## src/rtl/res_st_dispatch.sv

```systemverilog
// Issue-side consumer of the reservation station: round-robin picks a ready entry,
// hands it to a functional unit over valid/ready, then frees the slot.

package res_st_pkg;
  localparam int RES_ST_DEPTH_DEF = 32;
  localparam int RES_ST_AW        = $clog2(RES_ST_DEPTH_DEF);
  localparam int OP_W             = 13;
  localparam int DATA_W           = 32;

  typedef logic [RES_ST_AW-1:0] res_st_addr_t;

  typedef struct packed {
    logic              busy;
    res_st_addr_t      qj;
    res_st_addr_t      qk;
    logic [OP_W-1:0]   op;
    logic [DATA_W-1:0] vj;
    logic [DATA_W-1:0] vk;
    logic [DATA_W-1:0] a;
  } res_st_cell_t;
endpackage

module res_st_dispatch
  import res_st_pkg::*;
#(
  parameter int RES_ST_DEPTH = 32
) (
  input  logic                            clk,
  input  logic                            rst,
  input  logic                            en,
  input  logic                            flush,
  output logic [$clog2(RES_ST_DEPTH)-1:0] rd_addr,
  input  res_st_cell_t                    rd_in,
  output logic                            fu_valid,
  input  logic                            fu_ready,
  output logic [OP_W-1:0]                 fu_op,
  output logic [DATA_W-1:0]               fu_vj,
  output logic [DATA_W-1:0]               fu_vk,
  output logic [DATA_W-1:0]               fu_a,
  output logic [$clog2(RES_ST_DEPTH)-1:0] fu_tag,
  output logic                            retire_en,
  output logic [$clog2(RES_ST_DEPTH)-1:0] retire_addr
);

  localparam int AW = $clog2(RES_ST_DEPTH);

  typedef enum logic [1:0] {
    SCAN   = 2'd0,
    ISSUE  = 2'd1,
    RETIRE = 2'd2
  } state_t;

  state_t              state_r;
  state_t              state_s;
  logic [AW-1:0]       ptr_r;
  logic [AW-1:0]       ptr_s;
  logic                ready_s;
  logic                fu_valid_s;
  logic [OP_W-1:0]     fu_op_s;
  logic [DATA_W-1:0]   fu_vj_s;
  logic [DATA_W-1:0]   fu_vk_s;
  logic [DATA_W-1:0]   fu_a_s;
  logic [AW-1:0]       fu_tag_s;
  logic                retire_en_s;
  logic [AW-1:0]       retire_addr_s;

  // A zero producer tag means the operand value is already present.
  assign ready_s = rd_in.busy
                   && (rd_in.qj == {RES_ST_AW{1'b0}})
                   && (rd_in.qk == {RES_ST_AW{1'b0}});

  assign rd_addr = ptr_r;

  // Next-state and next-output logic; flush overrides every transition.
  always_comb begin
    state_s       = state_r;
    ptr_s         = ptr_r;
    fu_valid_s    = fu_valid;
    fu_op_s       = fu_op;
    fu_vj_s       = fu_vj;
    fu_vk_s       = fu_vk;
    fu_a_s        = fu_a;
    fu_tag_s      = fu_tag;
    retire_en_s   = 1'b0;
    retire_addr_s = retire_addr;
    if (flush) begin
      state_s    = SCAN;
      fu_valid_s = 1'b0;
    end else begin
      case (state_r)
        SCAN: begin
          if (en) begin
            if (ready_s) begin
              fu_op_s    = rd_in.op;
              fu_vj_s    = rd_in.vj;
              fu_vk_s    = rd_in.vk;
              fu_a_s     = rd_in.a;
              fu_tag_s   = ptr_r;
              fu_valid_s = 1'b1;
              state_s    = ISSUE;
            end else begin
              ptr_s = ptr_r + AW'(1'b1);
            end
          end else begin
            ptr_s = ptr_r;
          end
        end
        ISSUE: begin
          if (fu_ready) begin
            fu_valid_s    = 1'b0;
            retire_en_s   = 1'b1;
            retire_addr_s = fu_tag;
            state_s       = RETIRE;
          end else begin
            fu_valid_s = 1'b1;
          end
        end
        RETIRE: begin
          // Resume just past the freed slot so it is examined last.
          ptr_s   = fu_tag + AW'(1'b1);
          state_s = SCAN;
        end
        default: begin
          state_s    = SCAN;
          fu_valid_s = 1'b0;
        end
      endcase
    end
  end

  // State, pointer and registered outputs.
  always_ff @(posedge clk or negedge rst) begin
    if (!rst) begin
      state_r     <= SCAN;
      ptr_r       <= {AW{1'b0}};
      fu_valid    <= 1'b0;
      fu_op       <= {OP_W{1'b0}};
      fu_vj       <= {DATA_W{1'b0}};
      fu_vk       <= {DATA_W{1'b0}};
      fu_a        <= {DATA_W{1'b0}};
      fu_tag      <= {AW{1'b0}};
      retire_en   <= 1'b0;
      retire_addr <= {AW{1'b0}};
    end else begin
      state_r     <= state_s;
      ptr_r       <= ptr_s;
      fu_valid    <= fu_valid_s;
      fu_op       <= fu_op_s;
      fu_vj       <= fu_vj_s;
      fu_vk       <= fu_vk_s;
      fu_a        <= fu_a_s;
      fu_tag      <= fu_tag_s;
      retire_en   <= retire_en_s;
      retire_addr <= retire_addr_s;
    end
  end

endmodule

```

## config.mk

```make
export PLATFORM = ihp-sg13g2
export DESIGN_NAME = res_st_dispatch
export DESIGN_NICKNAME = d
export VERILOG_FILES = /design/src/rtl/res_st_dispatch.sv
export SDC_FILE = /design/constraint.sdc
export NUM_CORES = 1
export LEC_CHECK = 0
export BUFFER_PORTS_ARGS = -buffer_cell sg13g2_buf_2
export CAP_MARGIN = 25
export CORE_MARGIN = 17
export CORE_UTILIZATION = 48
export DETAILED_ROUTE_END_ITERATION = 10
export GPL_TIMING_DRIVEN = 0
export HOLD_SLACK_MARGIN = 0.15
export PLACE_DENSITY = 0.88
export SKIP_LAST_GASP = 1
export SLEW_MARGIN = 10
export SYNTH_ARGS = -nofsm -noshare
export SYNTH_HDL_FRONTEND = slang
export SYNTH_SLANG_ARGS = --single-unit
```

## constraint.sdc

```tcl
create_clock -name clk -period 1.44 [get_ports clk]
set_input_delay 0.144 -clock clk [delete_from_list [all_inputs] [get_ports clk]]
set_output_delay 0.144 -clock clk [all_outputs]
set_load 0.02 [all_outputs]
```

Word level (Yosys, flattened, before mapping)
Cells that the tools add are included.

word-level totals
  register bits after elaboration = 128
  output and inout port bits = 126
  word-level logic and storage cells = 48
  input bits = 125

cells by class
  reductions and logical operators = 11
  bitwise logic cells = 1
  muxes and demuxes = 16
  equality and inequality tests = 8
  add/subtract/negate cells = 2

operators with widths
  kind                   number
  $add A5 B1 Y5 const B  2
  $logic_not A5 Y1       2
  $mux W5                2
  $pmux W5 S2            1
  $ne A3 B3 Y1 const B   3
  $reduce_and A3 Y1      3
  $mux W2                4
  $reduce_and A4 Y1      2
  $mux W1                7
  $ne A2 B2 Y1 const B   3
  $pmux W2 S2            1
  $pmux W1 S3            1
  $eq A2 B1 Y1 const B   1
  $eq A2 B2 Y1 const B   1
  $logic_and A1 B1 Y1    2
  $logic_not A2 Y1       1
  $reduce_bool A2 Y1     1
  $not A1 Y1             1

Longest topological paths before layout
Gate-level depths: netlist of the first run.

  word-level depth = 7
  gate-level depth with buffers = 9
  depth with buffers taken out = 5

Worst setup path before layout of the first run
OpenSTA, ideal clock, no wires.

  kind = reg-to-reg
  from = register state_r[1]
  to = register fu_tag[0]
  stages on the path, launching flop included = 10
  setup time = 0.123 ns
  period minus slack after synthesis = 1.315 ns
  required time = 1.317 ns
  buffers on the path = 5
  slack = 0.125 ns
  arrival time = 1.192 ns
  path through = dfrbpq_1 > buf_8 > nor4_2 > and4_1 > buf_4 > and3_1 > buf_8 > buf_16 > buf_16 > mux2_1

between the ends
  cells in the longest elaborated chain, start to end = 2

ends and longest elaborated chain
  what                                RTL line  source
  from (decl)                         53        state_t state_r;
  from (signal assigned)              145       state_r <= state_s;
  $logic_not A2 Y1                    90        case (state_r)
  $reduce_and A4 Y1 (no source line)  --
  to (signal assigned)                141       fu_tag <= {AW{1'b0}};
  to (signal assigned)                152       fu_tag <= fu_tag_s;
  to (decl)                           40        output logic [$clog2(RES_ST_DEPTH)-1:0] fu_tag,

No other way between the ends.
A chain may end at the register's enable or synchronous reset.

Worst setup path in the final report of the first run
  from = register state_r[1]
  to = register fu_vj[1]

between the ends
  cells in the longest elaborated chain, start to end = 2

ends and longest elaborated chain
  what                                RTL line  source
  $logic_not A2 Y1                    90
  $reduce_and A4 Y1 (no source line)  --
  to (signal assigned)                138       fu_vj <= {DATA_W{1'b0}};
  to (signal assigned)                149       fu_vj <= fu_vj_s;
  to (decl)                           37        output logic [DATA_W-1:0] fu_vj,

No other way between the ends.

==> flow_summary.toml, run 1 <==
[run_status]
outcome = "finished with violations"
violations = "fanout limit"

[sta]
fanout_violations = 1
fin_skew_ns = 0.00557
rsz0062_at_grt = "no"
fin_crit_ns = 1.35
fmax_ghz = 0.741
tightest_slew_ns = 0.249
slew_headroom_pct = 90.1
finalHoldViolCount = 0
period_share_pct = 93.7
setup_viol = 0
slew_violations = 0

[cells_and_area]
drive_gt1_share_pct = 42.1
area_growth_pct = 65.6
fin_nets = 914
final_cell_area_sq_um = 15900
antenna_cells = 0
final_cells = 787
final_util_pct = 82.9

[synthesis]
synth-main-ff-cell = "dfrbpq_1"
synth_fp_nets = 456
ys_seq_elements = 128
yosys_warnings = 1
synth-seq-area-share_pct = 65.4
ys_types = 25
synth_cells = 331
syn-cell-area_sq_um = 9580
syn_area_per_cell_sq_um = 29.0

[place]
dpl.cell_count = 617
postPlaceCellArea_sq_um = 12100
routabilityCongestion = 0.586
hpwl_um = 17700
port_buffers = 250

[global_routing]
grt_pass1_vias = 4976
grt_max_degree = 17
grt_first_pass_wirelength_um = 43000
grt_overflow = 0
grt_antenna_before_repair = 0
grt_use_total_pct = 12.8

[worst_setup_path]
path_class = "reg -> reg"
start_kind = "flip-flop"
cp_max_fo = 8
worst_setup_path_end_kind = "flip-flop"
timing.rr.start = "state_r[1]$_DFFE_PN0P_"
crit_arrival_ns = 1.58
critPathLaunch = "state_r[1]$_DFFE_PN0P_"
crit_required_ns = 1.67

[route]
wl_metal4_um = 1530
wirelength_um = 30000
route.detailed.drc = 0
wl_metal2_um = 16900
wl_per_cell_um = 38.1
firstDrtPassIters = 4
dr_wl_metal3_um = 11600
drtIter0Drc = 390
ant_nets = 0
vias_per_cell = 6.00
vias = 4725
top_layer = "Metal5"

[die]
io_pins = 251
fp.dieArea_sq_um = 30700
die_w_um = 175
die_h_um = 175
core_area_sq_um = 19100
tapCellCount = 0
start_util_pct = 50.1
row_count = 36

[pwr]
seqPwrFrac_pct = 48.5
leakagePower_nw = 415
internal_power_mw = 8.59
p_switching_mw = 1.70
powerDensity_nw_per_um2 = 649
power_mw = 10.3
irDropWorstVdd_mv = 7.86
p_comb_share_pct = 6.4
p_clk_share_pct = 45.0
switching_share_pct = 16.6

[worst_hold_path]
min_from = "rd_in[118]"
hold_path_class = "in -> reg"

[job]
drv_cap = 0

[cts]
clock_latency_ns = 0.36
cts.sink_count = 128
cts_buffers = 49
clk_path_buf_depth = 3
path_clk_slew_ns = 0.02
ctsHtreeMaxLevel = 5
cts_root_buf = "buf_8"
cts_tree = "done"
[area by class of cell]
cell class	count	area (sq um)
repair buffers	409	4810
clock buffers	49	1500
flip-flops and latches	128	6270
multi-input cells	182	2790
inverters	5	27.2
plain buffers	14	466
fillers	534	3270
[registers in the layout (all words and copies together), names as in the netlist]
register and count:
retire_en 1, fu_valid 1, retire_addr 5, rd_addr 5, state_r 2, fu_tag 5
fu_vj 32, fu_a 32, fu_op 13, fu_vk 32
[cell families (layout without fill, tap and decap cells)]
group,after synthesis,count (layout),synth area share (%)
AO/OA/AOI/OAI,19,19,2.03
XOR/XNOR,1,1,0.151
multiplexers,120,120,22.7
flip-flops,128,128,65.4
buffers and inverters,21,477,5.55
AND/OR/NAND/NOR,42,42,4.13
[metal layers]
layer   vias up  global-route usage (%)
Metal1     2209                       -
Metal2     2300                    35.4
Metal3      214                    17.1
Metal5        -                       0
Metal4        2                    1.22
[power by group through the flow]
stage	logic, mW	clock network, mW	registers (mW)
after global placement	0.399	0	5.04
after floorplan	0.123	0	5.06
final	0.663	4.64	5.00
after global routing	0.704	4.85	5.01
after CTS	0.635	4.60	5.00
after detailed placement	0.436	0	5.03
[final timing paths]
check                                             end  slack, ns  cells past startpoint
min in group asynchronous       fu_vj[13]$_DFFE_PN0P_       0.49                      3
worst max register to register   fu_vj[1]$_DFFE_PN0P_       0.09                      7
max in group asynchronous        fu_op[2]$_DFFE_PN0P_       0.27                      6
worst min-delay path             fu_valid$_DFFE_PN0P_       0.23                      6
worst max-delay path             fu_vj[1]$_DFFE_PN0P_       0.09                      7
worst min register to register  fu_vk[12]$_DFFE_PN0P_       0.32                      1
[critical path, cell delays in order, from the launching register on]
cell	delay, ns
dfrbpq_2	0.19
nor4_2	0.16
and4_1	0.21
and3_1	0.14
buf_8	0.10
buf_8	0.08
buf_2	0.14
mux2_1	0.21
[repair_timing]
item,CTS,global route
pin swaps,2,3
setup endpoints to repair,114,97
hold endpoints to repair,114,0
gates resized for setup,42,7
hold buffers,114,0
setup buffers,8,3
[synth_stat cells (2+ instances only)]
library cell    n  area, sq um
a21o_1          4         50.8
a21oi_1         4         36.3
and3_1          2         25.4
buf_16          7          318
buf_8           7          165
dfrbpq_1      128         6270
inv_1           5         27.2
mux2_1        120         2180
nand2_1         7         50.8
nand2b_1        2         18.1
nand3_1         6         54.4
nand3b_1        2         25.4
nand4_1         6         65.3
nor2_1         10         72.6
nor2b_1         3         27.2
o21ai_1         9         81.6
[layout by cell type, fill, tap and decap left out, types with 5 or more instances in the layout]
cell type,instances
o21ai_1,9
nand4_1,6
nand3_1,6
buf_8,44
dfrbpq_1,127
dlygate4sd3_1,114
nor2_1,9
buf_1,30
nand2_1,7
buf_16,30
buf_2,254
inv_1,5
mux2_1,120
[through the flow]
| stage | worst slack [ns] | hold slack [ns] | setup TNS (ns) |
|---|---|---|---|
| 2_1_floorplan | 0.125 | 0.200 | 0 |
| 3_5_place_dp | -1.01 | 0.286 | -69.12 |
| 3_3_place_gp | -0.409 | 0.285 | -48.73 |
| 4_1_cts | -0.0336 | 0.280 | -0.344 |
| 6_report | 0.0910 | 0.227 | 0 |
| 5_1_grt | 0.00764 | 0.254 | 0 |
Note: power is estimated with default switching activity, not from simulation.
==> run 2: changes to the inputs <==
- CTS_CLUSTER_DIAMETER: not set -> 50
- GPL_TIMING_DRIVEN: 0 -> 1
- REMOVE_ABC_BUFFERS: not set -> 1
==> flow_summary.toml, run 2 (synthesis results as in run 1) <==
[run_status]
outcome = "finished with violations"
violations = "fanout limit"

[sta]
rsz0062_at_grt = "yes"
tns_ns = 0
slew_headroom_pct = 90.3
period_share_pct = 98.2
finalHoldViolCount = 0
fanout_violations = 1
setup_viol = 0
fin_crit_ns = 1.41
fmax_ghz = 0.707
slew_violations = 0
fin_skew_ns = 0.00446
tightest_slew_ns = 0.243

[die]
row_count = 36
fp.dieArea_sq_um = 30700
tapCellCount = 0
io_pins = 251
die_h_um = 175
start_util_pct = 50.1
core_area_sq_um = 19100
die_w_um = 175

[worst_setup_path]
worst_setup_path_end_kind = "flip-flop"
path_class = "reg -> reg"
worstPathCellList = "nor4_2 > and4_1 > and3_1 > buf_8 > buf_16 > buf_2 > mux2_1"
critPathTopFamily = "simple AND/OR/NAND/NOR gates"
cp_max_fo = 8
start_kind = "flip-flop"
slowest_stage = "dfrbpq_1"
critical_path.max_stage_delay_ns = 0.22
crit_required_ns = 1.67
crit_arrival_ns = 1.65
worst-path-buf-inv = 3

[route]
drtIter0Drc = 301
wl_metal4_um = 1390
wl_per_cell_um = 34.8
ant_nets = 0
vias = 4551
dr_wl_metal3_um = 10200
wirelength_um = 27100
wl_metal2_um = 15500
vias_per_cell = 5.84
firstDrtPassIters = 4
route.detailed.drc = 0

[place]
hpwl_um = 17300
routabilityCongestion = 0.610
dpl.cell_count = 615
postPlaceCellArea_sq_um = 11900
port_buffers = 250

[global_routing]
grt_max_degree = 17
grt_busiest_layer = "Metal2"
grt_use_total_pct = 11.9
grt_util_metal4_pct = 1.41
gr-usage-metal3_pct = 15.8
metal2_usage_pct = 32.4
grt_antenna_before_repair = 0
grt_overflow = 0
grt_first_pass_wirelength_um = 40300
grt_pass1_vias = 4869

[pwr]
leakagePower_nw = 427
seqPwrFrac_pct = 48.7
powerDensity_nw_per_um2 = 674
p_comb_share_pct = 6.2
switching_share_pct = 16.4
p_clk_share_pct = 45.1
internal_power_mw = 8.59
p_switching_mw = 1.69
irDropWorstVdd_mv = 16.7

[cts]
ctsHtreeMaxLevel = 5
cts_root_buf = "buf_8"
clock_latency_ns = 0.36
cts_tree = "done"
cts_buffers = 49
cts.sink_count = 128
path_clk_slew_ns = 0.03
clk_path_buf_depth = 3

[cells_and_area]
final_cell_mix = "buf_2, dfrbpq_1, mux2_1, dlygate4sd3_1, buf_8"
final_common_cell = "buf_2"
area_growth_pct = 59.2
largestRegisters = "fu_a: 32 flops, fu_vj: 32 flops, fu_vk: 32 flops"
antenna_cells = 0
drive_gt1_share_pct = 41.3
final_cell_area_sq_um = 15300
final_cells = 779
fin_nets = 906

[worst_hold_path]
hold_path_class = "in -> reg"

[job]
drv_cap = 0
run 2: worst reg2reg max path, stage delays in order, from the launching register on:
cell      delay, ns
dfrbpq_1       0.22
nor4_2         0.16
and4_1         0.19
and3_1         0.18
buf_8          0.12
buf_16         0.08
buf_2          0.14
mux2_1         0.20
run 2: power by group through the flow:
stage,Clock [mW],Sequential [mW],Combinational (mW)
detailed placement,0,5.04,0.433
finish,4.63,5.01,0.642
CTS,4.63,5.00,0.628
global placement,0,5.04,0.417
global route,4.84,5.01,0.684
floorplan,0,5.06,0.123
run 2: through the flow:
step | hold slack, ns | worst slack (ns) | util, % | total power, mW
after floorplan | 0.200 | -1.45 | - | 5.19
after global placement | 0.295 | 0.0739 | 62.0 | 5.45
after detailed placement | 0.294 | 0.0221 | 62.0 | 5.47
after CTS | 0.261 | 0.00545 | 79.6 | 10.3
after global routing | 0.259 | -0.0776 | 79.7 | 10.5
final | 0.244 | 0.0264 | 79.7 | 10.3
run 2: path summary, 6_finish.rpt:
| kind | from | to | slack, ns | cells after the start |
|---|---|---|---|---|
| hold / removal | rd_in[110] | rd_addr[4]$_DFFE_PN0P_ | 0.24 | 6 |
| min in group asynchronous | rst | fu_a[30]$_DFFE_PN0P_ | 0.43 | 2 |
| setup / recovery | state_r[1]$_DFFE_PN0P_ | fu_a[31]$_DFFE_PN0P_ | 0.03 | 7 |
| hold reg to reg | fu_a[19]$_DFFE_PN0P_ | fu_a[19]$_DFFE_PN0P_ | 0.32 | 1 |
| max in group asynchronous | rst | fu_a[31]$_DFFE_PN0P_ | 0.48 | 5 |
| setup reg to reg | state_r[1]$_DFFE_PN0P_ | fu_a[31]$_DFFE_PN0P_ | 0.03 | 7 |
run 2: routing by layer:
| layer | share of wire (%) | vias to the layer above |
|---|---|---|
| Metal4 | 5.1 | 0 |
| Metal5 | 0 | - |
| Metal2 | 57 | 2185 |
| Metal3 | 38 | 172 |
| Metal1 | - | 2194 |
run 2: repair_timing:
action / in CTS / in global routing
hold buffers: 115 / 0
endpoints found under the setup margin: 0 / 52
hold endpoints to repair: 117 / 0
setup buffers: 0 / 0
resized for setup: 0 / 7
run 2: final cells by class:
class | instances | area [sq um]
Fill cell | 603 | 3880
Multi-Input combinational cell | 182 | 2780
Sequential cell | 128 | 6270
Clock buffer | 49 | 1500
Timing Repair Buffer | 415 | 4670
Inverter | 5 | 27.2
==> run 3: changes to the inputs <==
- ABC_AREA: not set -> 1
- CORE_UTILIZATION: 48 -> 49
- PLACE_DENSITY: 0.88 -> 0.89
==> flow_summary.toml, run 3 <==
[die]
row_count = 37
core_area_sq_um = 19800
tapCellCount = 0
start_util_pct = 49.9
die_w_um = 176
die_h_um = 176
fp.dieArea_sq_um = 31000
io_pins = 251

[cts]
ctsHtreeMaxLevel = 5
cts_root_buf = "buf_8"
cts.sink_count = 128
clock_latency_ns = 0.36
clk_path_buf_depth = 3
cts_tree = "done"
path_clk_slew_ns = 0.02
cts_buffers = 49

[sta]
worst_slack_ns = 0.0870
fin_skew_ns = 0.00488
tightest_slew_ns = 0.242
rsz0062_at_grt = "no"
setup_viol = 0
period_share_pct = 94.0
slew_headroom_pct = 90.3
fin_crit_ns = 1.35
finalHoldViolCount = 0
slew_violations = 0
holdWs_ns = 0.263
fmax_ghz = 0.739
fanout_violations = 1

[route]
wl_per_cell_um = 28.2
vias = 5785
firstDrtPassIters = 5
ant_nets = 0
route.detailed.drc = 0
vias_per_cell = 5.61
wl_metal2_um = 16200
drtIter0Drc = 458
wirelength_um = 29100
wl_metal4_um = 1900
dr_wl_metal3_um = 11000

[cells_and_area]
final_common_cell = "buf_2"
area_growth_pct = 57.6
final_cells = 1031
largestRegisters = "fu_a: 32 flops, fu_vj: 32 flops, fu_vk: 32 flops"
fin_nets = 1158
antenna_cells = 0
final_cell_mix = "buf_2, nand2_1, dfrbpq_1, inv_1, o21ai_1"
nFillCells = 648
drive_gt1_share_pct = 30.3
final_cell_area_sq_um = 15600

[global_routing]
grt_use_total_pct = 12.4
grt_overflow = 0
grt_pass1_vias = 5713
grt_first_pass_wirelength_um = 43100
grt_antenna_before_repair = 0
grt_max_degree = 17

[synthesis]
ys_seq_elements = 128
yosys_warnings = 1
synth-main-ff-cell = "dfrbpq_1"
synth.most_common_cell = "nand2_1"
ys_types = 20
syn_area_per_cell_sq_um = 17.2
synth_top_cells_by_area = "dfrbpq_1, o21ai_1, nand2_1"
synth-seq-area-share_pct = 63.4
synth_top_cells_by_count = "nand2_1, dfrbpq_1, inv_1, o21ai_1"
syn-cell-area_sq_um = 9890
yosysTopAreaCell = "dfrbpq_1"
synth_cells = 576
synth_top_area_share_pct = 63.4

[worst_setup_path]
path_class = "reg -> reg"
worst_setup_path_end_kind = "flip-flop"
crit_arrival_ns = 1.59
slowest_stage = "dlygate4sd3_1"
worstPathCellList = "inv_1 > nand3_1 > nand3_1 > dlygate4sd3_1 > nand2_1 > dlygate4sd3_1"
cp_max_fo = 8
critical_path.max_stage_delay_ns = 0.37
start_kind = "flip-flop"
crit_required_ns = 1.68

[run_status]
violations = "fanout limit"
outcome = "finished with violations"

[place]
postPlaceCellArea_sq_um = 12200
place_ws_ns = 0.181
routabilityCongestion = 0.593
port_buffers = 250
dpl.cell_count = 866
hpwl_um = 17800

[pwr]
irDropWorstVdd_mv = 15.1
leakagePower_nw = 448
powerDensity_nw_per_um2 = 656
power_mw = 10.2

[worst_hold_path]
hold_path_class = "in -> reg"

[job]
drv_cap = 0
run 3: cell count changes in the layout (fill, tap and decap cells not counted), sizes merged, moves of 5 or more:
cell	before	now
o21ai	9	122
buf	349	367
mux2	120	1
nand2	7	136
inv	5	126
nand4	6	1
run 3: critical path: cells and delay by family, from the launching register on:
kind	cells	cell delay, ns
buf+inv	3	0.81
flops	1	0.24
simple gates	3	0.19
run 3: cells by family (layout without fill, tap and decap cells):
kind of cell / Yosys count / count (layout) / share of synthesized area, %
compound gates: 126 / 126 / 11.6
mux: 1 / 1 / 0.184
simple gates: 165 / 165 / 12.6
flops: 128 / 128 / 63.4
xor+xnor: 3 / 3 / 0.440
buf+inv: 153 / 608 / 11.8
run 3: final cells by class:
cell class / count / area, sq um / share of cell area (%)
Multi-Input combinational cell: 295 / 2450 / 15.7
Sequential cell: 128 / 6270 / 40.2
Clock buffer: 49 / 1500 / 9.65
Timing Repair Buffer: 433 / 4670 / 30.0
Inverter: 126 / 688 / 4.41
run 3: stage by stage:
stage                     utilization, %  setup TNS, ns
after global placement              61.5              0
after global routing                78.7              0
after CTS                           78.6              0
after detailed placement            61.5              0
after floorplan                        -        -438.83
final                               78.7              0
run 3: final timing paths:
check                                            start                      to  slack [ns]  depth (start not counted)
worst min register to register   fu_vj[23]$_DFFE_PN0P_   fu_vj[23]$_DFFE_PN0P_        0.28                          2
max in group asynchronous                          rst     fu_a[0]$_DFFE_PN0P_        0.50                          4
worst max register to register  state_r[1]$_DFFE_PN0P_    fu_valid$_DFFE_PN0P_        0.09                          6
min in group asynchronous                          rst     fu_a[1]$_DFFE_PN0P_        0.44                          2
worst min-delay path                        rd_in[119]  rd_addr[0]$_DFFE_PN0P_        0.26                          5
worst max-delay path            state_r[1]$_DFFE_PN0P_    fu_valid$_DFFE_PN0P_        0.09                          6
run 3: what timing repair did:
| item | in CTS | in global routing |
|---|---|---|
| endpoints found under the hold margin | 119 | 0 |
| setup buffers | 0 | 1 |
| setup endpoints to repair | 0 | 1 |
| hold buffers | 115 | 0 |
| gates resized for setup | 0 | 1 |
run 3: layer usage:
layer   global-route usage, %  share of wire, %
Metal2                   34.1                56
Metal3                   16.6                38
Metal4                   1.34               6.6
Metal5                      0                 0
run 3: power by group:
group	total [mW]	switching, mW	internal, mW
sequential	4.94	0.0412	4.90
combinational	0.695	0.315	0.380
clock	4.58	1.30	3.28
total	10.2	1.66	8.56
